**config.mk**
```make
export PLATFORM = ihp-sg13g2
export DESIGN_NAME = theta_parity_stream
export DESIGN_NICKNAME = d
export VERILOG_FILES = /design/src/rtl/keccak_pkg.sv /design/src/rtl/slice_col_parity.sv /design/src/rtl/theta_parity_stream.sv
export SDC_FILE = /design/constraint.sdc
export NUM_CORES = 1
export LEC_CHECK = 0
export ABC_CLOCK_PERIOD_IN_PS = 2150
export BUFFER_PORTS_ARGS = -buffer_cell sg13g2_buf_1
export CORE_MARGIN = 24
export CORE_UTILIZATION = 40
export CTS_CLUSTER_DIAMETER = 150
export CTS_CLUSTER_SIZE = 7
export DETAILED_ROUTE_END_ITERATION = 10
export GPL_TIMING_DRIVEN = 0
export PLACE_DENSITY_LB_ADDON = 0.05
export SYNTH_ARGS = -nofsm -noshare
export SYNTH_HDL_FRONTEND = slang
export SYNTH_HIERARCHICAL = 1
export SYNTH_SLANG_ARGS = --single-unit
```
**constraint.sdc**
```tcl
create_clock -name clk -period 2.15 [get_ports clk]
set_input_delay 0.43 -clock clk [delete_from_list [all_inputs] [get_ports clk]]
set_output_delay 0.43 -clock clk [all_outputs]
set_load 0.03 [all_outputs]
```
**src/rtl/keccak_pkg.sv**
```systemverilog
// Shared constants, slice bit mapping and FSM states for the Keccak theta datapath.
// No logic; imported by the theta column-parity blocks.
package keccak_pkg;

  localparam int SLICE_BITS = 25;
  localparam int ROW        = 5;

  typedef enum logic {
    LOAD,
    EMIT
  } state_t;

  // A[x][y] lives at bit 24-(5*y+x) of a slice
  function automatic int bit_idx(input int x, input int y);
    return SLICE_BITS - 1 - (ROW * y + x);
  endfunction

endpackage

```
**src/rtl/slice_col_parity.sv**
```systemverilog
// Column parity of one 25-bit state slice: col_par[x] = XOR over y of A[x][y].
// Latency: combinational. Backpressure: none (pure function of the slice).
module slice_col_parity
  import keccak_pkg::*;
(
  input  logic [SLICE_BITS-1:0] slice,
  output logic [ROW-1:0]        col_par
);

  always_comb begin
    col_par = '0;
    for (int x = 0; x < ROW; x++) begin
      for (int y = 0; y < ROW; y++) begin
        col_par[x] = col_par[x] ^ slice[bit_idx(x, y)];
      end
    end
  end

endmodule

```
**src/rtl/theta_parity_stream.sv**
```systemverilog
// Streams W slices in, stores their column parities, then streams out theta D per slice.
// Latency: out_valid rises the cycle after the W-th input. Backpressure: output held while !out_ready; no input in EMIT.
module theta_parity_stream
  import keccak_pkg::*;
#(
  parameter  int W  = 64,
  localparam int ZW = $clog2(W)
) (
  input  logic                  clk,
  input  logic                  rst_n,
  input  logic                  in_valid,
  output logic                  in_ready,
  input  logic [SLICE_BITS-1:0] in_slice,
  output logic                  out_valid,
  input  logic                  out_ready,
  output logic [ROW-1:0]        out_d,
  output logic [ZW-1:0]         out_z,
  output logic                  busy,
  output logic                  done
);

  localparam logic [ZW-1:0] LAST_Z = ZW'(W - 1);

  state_t         state, state_nxt;
  logic [ZW-1:0]  load_cnt, emit_cnt, prev_z;
  logic [ROW-1:0] store [W];
  logic [ROW-1:0] c_in, c_cur, c_prev, d_raw;
  logic           init_q, done_q;
  logic           in_xfer, out_xfer, last_load, last_emit;

  slice_col_parity u_col_par (
    .slice   (in_slice),
    .col_par (c_in)
  );

  assign last_load = (load_cnt == LAST_Z);
  assign last_emit = (emit_cnt == LAST_Z);
  assign in_xfer   = in_valid & in_ready;
  assign out_xfer  = out_valid & out_ready;

  // init_q keeps in_ready low for the reset cycle itself
  always_comb begin
    state_nxt = state;
    in_ready  = 1'b0;
    out_valid = 1'b0;
    busy      = 1'b0;
    case (state)
      LOAD: begin
        in_ready = init_q;
        if (in_valid && init_q && last_load) state_nxt = EMIT;
      end
      EMIT: begin
        out_valid = 1'b1;
        busy      = 1'b1;
        if (out_ready && last_emit) state_nxt = LOAD;
      end
      default: state_nxt = LOAD;
    endcase
  end

  always_ff @(posedge clk) begin
    if (!rst_n) begin
      state    <= LOAD;
      load_cnt <= '0;
      emit_cnt <= '0;
      init_q   <= 1'b0;
      done_q   <= 1'b0;
      for (int i = 0; i < W; i++) store[i] <= '0;
    end else begin
      state  <= state_nxt;
      init_q <= 1'b1;
      done_q <= out_xfer & last_emit;
      if (in_xfer) begin
        store[load_cnt] <= c_in;
        load_cnt        <= last_load ? '0 : load_cnt + 1'b1;
        if (last_load) emit_cnt <= '0;
      end
      // explicit wrap keeps non-power-of-two W legal
      if (out_xfer) emit_cnt <= last_emit ? '0 : emit_cnt + 1'b1;
    end
  end

  assign prev_z = (emit_cnt == '0) ? LAST_Z : emit_cnt - 1'b1;
  assign c_cur  = store[emit_cnt];
  assign c_prev = store[prev_z];

  always_comb begin
    d_raw = '0;
    for (int x = 0; x < ROW; x++) begin
      d_raw[x] = c_cur[(x + 4) % ROW] ^ c_prev[(x + 1) % ROW];
    end
  end

  assign out_d = out_valid ? d_raw : '0;
  assign out_z = emit_cnt;
  assign done  = done_q;

endmodule
```
==> impl_metrics.yaml, run 1 <==
timing:
  tightestPinTransition_ns: 0.606
  relSlewSlack: 0.758
  drv_fanout: 0
  finalClockSkew_ns: 0.00632
  report.final.slew_viol_count: 0
  layout_setup_ws_ns: -0.481
  setup_viol: 5
  period_share: 1.22
  hold_viol_final: 0
  grt_setup_unrepaired: "yes"
  max_freq_ghz: 0.380
  post-route-min-period_ns: 2.63
logic_synthesis:
  avgSynthCellArea_sq_um: 18.7
  muxShareOfSynthArea: 0.186
  yosys.area_share.xor_xnor: 0.0131
  ys_seq_elements: 341
  yosys.area_share.simple: 0.150
  synth_cell_type_count: 37
  syn_inst: 1894
  synthFlopType: "dfrbpq_1"
  synth_comb_area_leader: "multiplexers"
  seq_area_frac_synth: 0.472
  synth_compound_area_frac: 0.117
  syn_area_sq_um: 35400
  yosysWarnings: 4
cts:
  cts.sinks: 341
  clk_pin_slew_worst_paths_ns: 0.02
  cts_hold_buf: 0
  clock_latency_ns: 0.29
  clockBufferDepth: 3
  htreeDepth: 3
  cts_tree: "built"
  cts_buffers: 58
  cts_root_buffer: "buf_16"
worst_setup_path:
  cp_common_cell: "buf_1"
  cpPeakStageDelay_ns: 0.26
  criticalPathCategory: "reg2out"
  worstPathCellList: "buf_1 -> buf_1 -> o21ai_1 -> buf_1 -> buf_2 -> a21o_1 -> o21ai_1 -> a221oi_1 -> a22oi_1 -> xnor2_1 -> nor2_2 -> buf_8"
  crit_arrival_ns: 2.20
  critPathTopFamily: "compound AO/OA/AOI/OAI gates"
  cp_num_buf_inv: 5
  cp-end-kind: "primary output"
  critPathLaunchType: "flip-flop"
  cp_slowest_cell: "a221oi_1"
  crit_fanout: 8
  cp.required_ns: 1.72
layout:
  fillers: 4889
  area_growth_pct: 25.3
  fin_area_sq_um: 44400
  drive_gt1_frac: 0.0893
  num_antenna_cells: 0
  seqCellArea_sq_um: 16700
  finalNetCount: 2587
  multi_input_area_sq_um: 16500
global_routing:
  grt_pass1_wl_um: 160000
  grt_max_degree: 9
  grt_usage: 0.129
  grt_pass1_vias: 16987
  grt_overflow_total: 0
  antenna_found_initial: 0
routing:
  drt-metal2-wl_um: 56300
  num_vias: 17684
  drtIter0Drc: 1471
  wl_metal4_um: 7950
  metal3_length_um: 54800
  wirelength_um: 119000
  wire_per_inst_um: 46.5
  vias_per_cell: 6.90
  ant_nets: 0
  drc_errors: 0
  first_pass_iters: 4
power:
  p_sw_w: 0.00297
  swShare: 0.184
  max-vdd-ir-drop_mv: 16.3
  power_leakage_nw: 2980
  share_comb_of_total_power: 0.061
  finalPower_w: 0.0162
  power.density_nw_per_um2: 364
  p_int_w: 0.0132
  p_seq_frac: 0.534
  clockPowerShare: 0.405
floorplanning:
  io_pins: 44
  dieArea_sq_um: 119000
  rows: 78
  start_util: 0.404
  core_area_sq_um: 87600
  die_x_um: 345
  num_tap_cells: 0
  die-height_um: 345
worst_hold_path:
  hp-class: "in2reg"
place:
  place_ws_ns: -1.82
  io_buffers: 43
  dpl-instance-area_sq_um: 39600
  gp_congestion: 0.547
  dp_hpwl_um: 94500
run_status:
  violations: "setup timing"
  status: "finished, violations left"
job:
  cap_violations: 0
timing repair:
action / 4_1_cts / 5_1_grt
setup endpoints to repair: 7 / 5
gates cloned: 0 / 0
setup buffers: 20 / 10
gates resized for setup: 219 / 13
pin swaps: 25 / 13
metrics by stage:
step	instances	setup TNS [ns]	utilization	hold WS [ns]
2_1_floorplan	2234	0	-	0.274
3_3_place_gp	2277	-2.90	0.436	0.289
3_5_place_dp	2470	-13.26	0.452	0.293
4_1_cts	2554	-2.45	0.504	0.187
5_1_grt	2564	-2.79	0.506	0.190
6_report	2564	-2.26	0.506	0.234
placed cells by master (no fill, tap or decap), drive strengths merged:
cell type | synthesis | routed
nor4 | 7 | 7
nor2b | 12 | 12
and2 | 21 | 21
a22oi | 28 | 28
o21ai | 347 | 347
a221oi | 23 | 23
a21oi | 12 | 12
nand2 | 204 | 204
inv | 33 | 34
dfrbpq | 341 | 341
mux4 | 158 | 158
buf | 244 | 573
a21o | 18 | 18
nand3b | 1 | 1
xor2 | 2 | 2
nand4 | 4 | 4
nor2 | 60 | 60
tiehi | 1 | 341
nor3 | 27 | 27
and3 | 3 | 3
nand2b | 7 | 7
nand3 | 267 | 267
mux2 | 30 | 30
or2 | 7 | 7
or4 | 2 | 2
and4 | 1 | 1
xnor2 | 30 | 30
or3 | 4 | 4
synthesized netlist by cell type (2+ instances only):
master,count,area share
inv_1,33,0.0051
a221oi_1,23,0.0094
buf_4,16,0.0066
a22oi_1,28,0.0086
nor2b_1,12,0.0031
nor3_1,26,0.0067
a21oi_1,11,0.0028
mux2_1,30,0.015
and2_1,21,0.0054
nand2b_1,7,0.0018
buf_2,53,0.014
buf_1,173,0.035
xnor2_1,30,0.012
dfrbpq_1,341,0.47
and3_1,3,0.0011
nand3_1,267,0.068
nand2_1,203,0.042
mux4_1,158,0.17
o21ai_1,347,0.089
or4_1,2,0.00082
nand4_1,4,0.0012
or3_1,4,0.0014
nor4_1,6,0.0018
xor2_1,2,0.00082
nor2_1,59,0.012
a21o_1,18,0.0065
or2_1,7,0.0018
worst register-to-register path, stage delays in order, from the launching register on:
cell and delay [ns]:
dfrbpq_1 0.18, buf_2 0.08, buf_1 0.16, nor2_1 0.12
nand2_1 0.09, nor3_1 0.39, buf_1 0.27, nand2_1 0.09
buf_2 0.13, buf_1 0.18, nand3_1 0.09, o21ai_1 0.06
registers in the layout (all words and copies together), names as in the netlist, named ones only:
signal,cells
done,1
init_q,1
load_cnt,6
out_z,6
state,1
store,320
metal layers:
layer / global-route usage / vias up / share of wire
Metal5: 0 / - / 0.00095
Metal4: 0.0148 / 21 / 0.067
Metal3: 0.217 / 723 / 0.46
Metal1: - / 8322 / -
Metal2: 0.291 / 8618 / 0.47
power groups by stage:
| stage | Combinational (W) | Clock, W | Sequential (W) |
|---|---|---|---|
| floorplan | 0.000439 | 0 | 0.00869 |
| global placement | 0.000847 | 0 | 0.00869 |
| detailed placement | 0.000968 | 0 | 0.00869 |
| CTS | 0.000972 | 0.00654 | 0.00862 |
| global route | 0.00108 | 0.00679 | 0.00862 |
| finish | 0.000985 | 0.00654 | 0.00862 |
cell type report:
type                    count  area share
repair buffers            266      0.0679
plain buffers             242      0.0567
clock buffers              65      0.0665
multi-input cells        1275       0.372
tie cells                 341      0.0558
clock inverters             1    0.000164
inverters                  33     0.00409
flip-flops and latches    341       0.377
path summary, 6_finish.rpt:
path,from,slack (ns),cells past startpoint,endpoint
worst max-delay path,out_z[1],-0.48,12,out_d[1]
worst min register to register,store[37][3],0.30,2,store[37][3]
worst min-delay path,rst_n,0.23,1,init_q
worst max register to register,state,0.19,11,store[7][1]
kinds of logic after synthesis:
group	after synthesis
and+or+nand+nor	627
DFF	341
xor gates and xnor gates	32
AOI/OAI and AO/OA	428
buffers and inverters	277
muxes	188
other	1
Note: power is estimated with default switching activity, not from simulation.
==> run 2: changes to the inputs <==
--- a/config.mk
+++ b/config.mk
@@ -16,5 +16,4 @@
 export PLACE_DENSITY_LB_ADDON = 0.05
 export SYNTH_ARGS = -nofsm -noshare
 export SYNTH_HDL_FRONTEND = slang
-export SYNTH_HIERARCHICAL = 1
 export SYNTH_SLANG_ARGS = --single-unit
==> impl_metrics.yaml, run 2 <==
timing:
  relSlewSlack: 0.708
  finalClockSkew_ns: 0.00920
  hold_viol_final: 0
  drv_fanout: 0
  layout_setup_ws_ns: -0.394
  post-route-min-period_ns: 2.54
  tightestPinTransition_ns: 0.732
  setup_viol: 5
  period_share: 1.18
  timing.setup.tns_ns: -1.89
  timing.hold.ws_ns: 0.227
  max_freq_ghz: 0.393
  grt_setup_unrepaired: "yes"
  report.final.slew_viol_count: 0
floorplanning:
  start_util: 0.407
  num_tap_cells: 0
  die-height_um: 352
  io_pins: 44
  dieArea_sq_um: 124000
  rows: 79
  core_area_sq_um: 90600
  die_x_um: 352
routing:
  vias_per_cell: 6.73
  first_pass_iters: 5
  ant_nets: 0
  drtIter0Drc: 1782
  wirelength_um: 136000
  num_vias: 19883
  wire_per_inst_um: 46.1
  drc_errors: 0
run_status:
  status: "finished, violations left"
  violations: "setup timing"
power:
  power.density_nw_per_um2: 337
  swShare: 0.186
  share_comb_of_total_power: 0.062
  clockPowerShare: 0.406
  p_sw_w: 0.00302
  power_leakage_nw: 3000
  p_int_w: 0.0132
  max-vdd-ir-drop_mv: 9.75
  p_seq_frac: 0.532
logic_synthesis:
  yosysWarnings: 1
  synthFlopType: "dfrbpq_1"
  ys_seq_elements: 341
  syn_area_sq_um: 36900
  synth.largest_area_cell: "dfrbpq_1"
  synthTopCellsByCount: "504 x nand2_1, 347 x o21ai_1, 341 x dfrbpq_1"
  seq_area_frac_synth: 0.453
  synth_cell_type_count: 34
  synth.area.top_cells: "dfrbpq_1 45%, mux4_1 10%, nand2_1 9.9%, o21ai_1 8.5%, mux2_1 4.6%"
  syn_inst: 2232
  avgSynthCellArea_sq_um: 16.5
  yosysMostFrequentCell: "nand2_1"
  yosysTopAreaCellShare: 0.453
worst_setup_path:
  criticalPathCategory: "reg2out"
  crit_arrival_ns: 2.11
  cp-end-kind: "primary output"
  reg2reg_depth: 11
  crit_fanout: 8
  critPathLaunchType: "flip-flop"
  cp.required_ns: 1.72
layout:
  top_register: "store"
  largest_reg_flops: 320
  drive_gt1_frac: 0.119
  seqCellArea_sq_um: 16700
  final_common_cell: "nand2_1"
  fillers: 4962
  layout_common_cells: "502 x nand2_1, 348 x buf_1, 347 x o21ai_1"
  finalNetCount: 2976
  multi_input_area_sq_um: 18200
  num_antenna_cells: 0
  area_growth_pct: 30.6
worst_hold_path:
  hp-class: "in2reg"
  worstHoldPathCells: 1
cts:
  cts_buffers: 58
  cts.sinks: 341
  cts_tree: "built"
  clock_latency_ns: 0.30
  htreeDepth: 3
  clk_pin_slew_worst_paths_ns: 0.02
  clockBufferDepth: 3
  cts_hold_buf: 0
  cts_root_buffer: "buf_16"
place:
  dp_hpwl_um: 108000
  io_buffers: 43
  gp_congestion: 0.578
global_routing:
  antenna_found_initial: 1
  grt_pass1_wl_um: 182000
  grt_usage: 0.142
  grt_max_degree: 9
  grt_overflow_total: 0
  grt_pass1_vias: 19142
job:
  cap_violations: 0
==> run 2: per-layer routing <==
layer,wire (um),track usage,vias up
Metal5,1620,0.00330,-
Metal1,-,-,9272
Metal4,15700,0.0358,129
Metal2,56000,0.295,9336
Metal3,62700,0.241,1146
==> run 2: metrics by stage <==
stage	area (sq um)	utilization	instances	worst slack, ns	power [W]
3_3_place_gp	39600	0.437	2615	-0.707	0.00952
6_report	48100	0.531	2953	-0.394	0.0162
4_1_cts	47500	0.525	2933	-0.428	0.0162
3_5_place_dp	41200	0.454	2826	-1.97	0.00968
5_1_grt	48100	0.531	2953	-0.544	0.0165
2_1_floorplan	39300	-	2572	0.134	0.00912
==> run 2: layout make-up <==
class | instances | area share
plain buffers | 252 | 0.0655
clock inverters | 1 | 0.000151
tie cells | 341 | 0.0514
multi-input cells | 1623 | 0.379
inverters | 13 | 0.00147
clock buffers | 65 | 0.0613
flip-flops and latches | 341 | 0.347
repair buffers | 317 | 0.0941
==> run 2: final timing paths <==
check | start | slack [ns] | to
worst max register to register | state | 0.19 | store[40][0]
worst min register to register | store[35][2] | 0.30 | store[35][2]
worst min-delay path | rst_n | 0.23 | init_q
worst max-delay path | out_z[3] | -0.39 | out_d[0]
==> run 2: power groups by stage <==
stage,Combinational [W],Sequential [W],Clock [W]
after global placement,0.000831,0.00869,0
final,0.00100,0.00863,0.00658
after global routing,0.00109,0.00862,0.00684
after detailed placement,0.000984,0.00869,0
after floorplan,0.000427,0.00869,0
after CTS,0.000988,0.00862,0.00658
==> run 2: cell families after synthesis <==
| family | after synthesis | share of synthesized area |
|---|---|---|
| buffers and inverters | 267 | 0.0593 |
| DFF | 341 | 0.453 |
| muxes | 191 | 0.147 |
| other | 1 | 0.000197 |
| xor gates and xnor gates | 41 | 0.0162 |
| AOI/OAI and AO/OA | 510 | 0.134 |
| and+or+nand+nor | 881 | 0.190 |
==> run 2: critical path: stages (launching register included) <==
cell and delay, ns:
dfrbpq_1 0.23, buf_1 0.11, buf_1 0.16, buf_1 0.16, buf_1 0.25, nand3b_1 0.16
a21oi_2 0.13, o21ai_1 0.10, a22oi_1 0.12, xor2_1 0.14, and2_2 0.15, buf_8 0.10
==> run 2: timing repair <==
| item | CTS | global route |
|---|---|---|
| pin swaps | 40 | 43 |
| setup buffers | 43 | 20 |
| resized for setup | 392 | 46 |
| setup endpoints to repair | 189 | 200 |
==> run 3: changes to the inputs <==
--- a/config.mk
+++ b/config.mk
@@ -5,7 +5,7 @@
 export SDC_FILE = /design/constraint.sdc
 export NUM_CORES = 1
 export LEC_CHECK = 0
-export ABC_CLOCK_PERIOD_IN_PS = 2150
+export ABC_CLOCK_PERIOD_IN_PS = 2900
 export BUFFER_PORTS_ARGS = -buffer_cell sg13g2_buf_1
 export CORE_MARGIN = 24
 export CORE_UTILIZATION = 40
==> constraint.sdc (replaced) <==
create_clock -name clk -period 2.9 [get_ports clk]
set_input_delay 0.58 -clock clk [delete_from_list [all_inputs] [get_ports clk]]
set_output_delay 0.58 -clock clk [all_outputs]
set_load 0.03 [all_outputs]
==> impl_metrics.yaml, run 3 (synthesis results as in run 2) <==
run_status:
  status: "complete, no violations"
floorplanning:
  die-height_um: 352
  io_pins: 44
  dieArea_sq_um: 124000
  core_area_sq_um: 90600
  num_tap_cells: 0
  rows: 79
  start_util: 0.407
  die_x_um: 352
routing:
  num_vias: 19672
  vias_per_cell: 6.79
  wire_per_inst_um: 46.4
  wirelength_um: 134000
  drtIter0Drc: 1788
  drc_errors: 0
  first_pass_iters: 7
  ant_nets: 0
cts:
  clock_latency_ns: 0.30
  cts_root_buffer: "buf_16"
  cts.sinks: 341
  htreeDepth: 3
  clockBufferDepth: 3
  cts_buffers: 58
  cts_hold_buf: 0
  cts_tree: "built"
  clk_pin_slew_worst_paths_ns: 0.02
timing:
  setup_viol: 0
  period_share: 0.968
  max_freq_ghz: 0.356
  post-route-min-period_ns: 2.81
  finalClockSkew_ns: 0.00840
  layout_setup_ws_ns: 0.0917
  tightestPinTransition_ns: 0.882
  grt_setup_unrepaired: "yes"
  report.final.slew_viol_count: 0
  drv_fanout: 0
  relSlewSlack: 0.648
  timing.setup.tns_ns: 0
  hold_viol_final: 0
power:
  p_sw_w: 0.00224
  power_leakage_nw: 3060
  clockPowerShare: 0.406
  p_int_w: 0.00977
  p_seq_frac: 0.532
  max-vdd-ir-drop_mv: 10.5
  finalPower_w: 0.0120
  swShare: 0.186
  power.density_nw_per_um2: 259
  share_comb_of_total_power: 0.062
layout:
  final_common_cell: "nand2_1"
  area_growth_pct: 26.0
  num_antenna_cells: 0
  layout_common_cells: "504 x nand2_1, 347 x o21ai_1, 341 x tiehi"
  layoutNonFillerInstCount: 2899
  top_register: "store"
  fillers: 5098
  drive_gt1_frac: 0.0980
  largest_reg_flops: 320
  fin_area_sq_um: 46400
  finalNetCount: 2922
worst_setup_path:
  crit_arrival_ns: 2.23
  criticalPathCategory: "reg2out"
  r2r_slack_ns: 0.25
  crit_fanout: 8
  cp.required_ns: 2.32
  critPathLaunchType: "flip-flop"
  cp-end-kind: "primary output"
worst_hold_path:
  hp-class: "reg2reg"
job:
  cap_violations: 0
global_routing:
  grt_pass1_vias: 18857
  grt_usage: 0.140
  antenna_found_initial: 2
  grt_pass1_wl_um: 180000
  grt_max_degree: 9
  grt_overflow_total: 0
place:
  io_buffers: 43
  dp_hpwl_um: 108000
  gp_congestion: 0.578
  dpl-instance-area_sq_um: 41200
  place_ws_ns: -1.37
  dp_cells: 2826
run 3: metal layers:
layer | vias to the layer above | wire [um] | global-route usage
Metal2 | 9212 | 55400 | 0.292
Metal3 | 1206 | 63200 | 0.242
Metal1 | 9167 | - | -
Metal5 | - | 700 | 0.000388
Metal4 | 87 | 15200 | 0.0345
run 3: path summary, 6_finish.rpt:
| path | startpoint | endpoint | depth (start not counted) |
|---|---|---|---|
| setup / recovery | out_z[1] | out_d[1] | 14 |
| hold / removal | store[35][2] | store[35][2] | 2 |
| setup reg to reg | state | store[40][0] | 10 |
| hold reg to reg | store[35][2] | store[35][2] | 2 |
run 3: worst max-delay path, stage by stage (launching register included):
cell	delay, ns
dfrbpq_2	0.19
buf_8	0.08
buf_4	0.11
buf_16	0.09
buf_16	0.08
buf_16	0.09
buf_8	0.09
buf_16	0.09
mux2_1	0.17
a221oi_1	0.32
nor3_2	0.10
a22oi_1	0.14
xnor2_1	0.12
and2_2	0.16
buf_8	0.10
run 3: power by group through the flow:
stage / clock network, W / logic (W) / registers [W]
2_1_floorplan: 0 / 0.000317 / 0.00644
4_1_cts: 0.00488 / 0.000731 / 0.00639
3_3_place_gp: 0 / 0.000616 / 0.00644
6_report: 0.00488 / 0.000740 / 0.00639
3_5_place_dp: 0 / 0.000729 / 0.00645
5_1_grt: 0.00507 / 0.000806 / 0.00639
run 3: stage by stage:
| step | util | hold WS (ns) |
|---|---|---|
| after detailed placement | 0.454 | 0.294 |
| after CTS | 0.503 | 0.301 |
| final | 0.512 | 0.302 |
| after global placement | 0.437 | 0.290 |
| after global routing | 0.512 | 0.304 |
| after floorplan | - | 0.274 |
run 3: what timing repair did:
item	CTS	global route
endpoints found under the setup margin	9	5
gates resized for setup	245	82
pin swaps	14	30
setup buffers	0	10
endpoints found under the hold margin	0	0
run 3: cell type report:
type                    instances  area (sq um)  share of cell area
flip-flops and latches        341         16700               0.360
clock buffers                  65          2950              0.0635
clock inverters                 1          7.26            0.000156
tie cells                     341          2470              0.0533
inverters                      13          70.8             0.00152
plain buffers                 251          2780              0.0600
repair buffers                264          3290              0.0709
multi-input cells            1623         18100               0.391
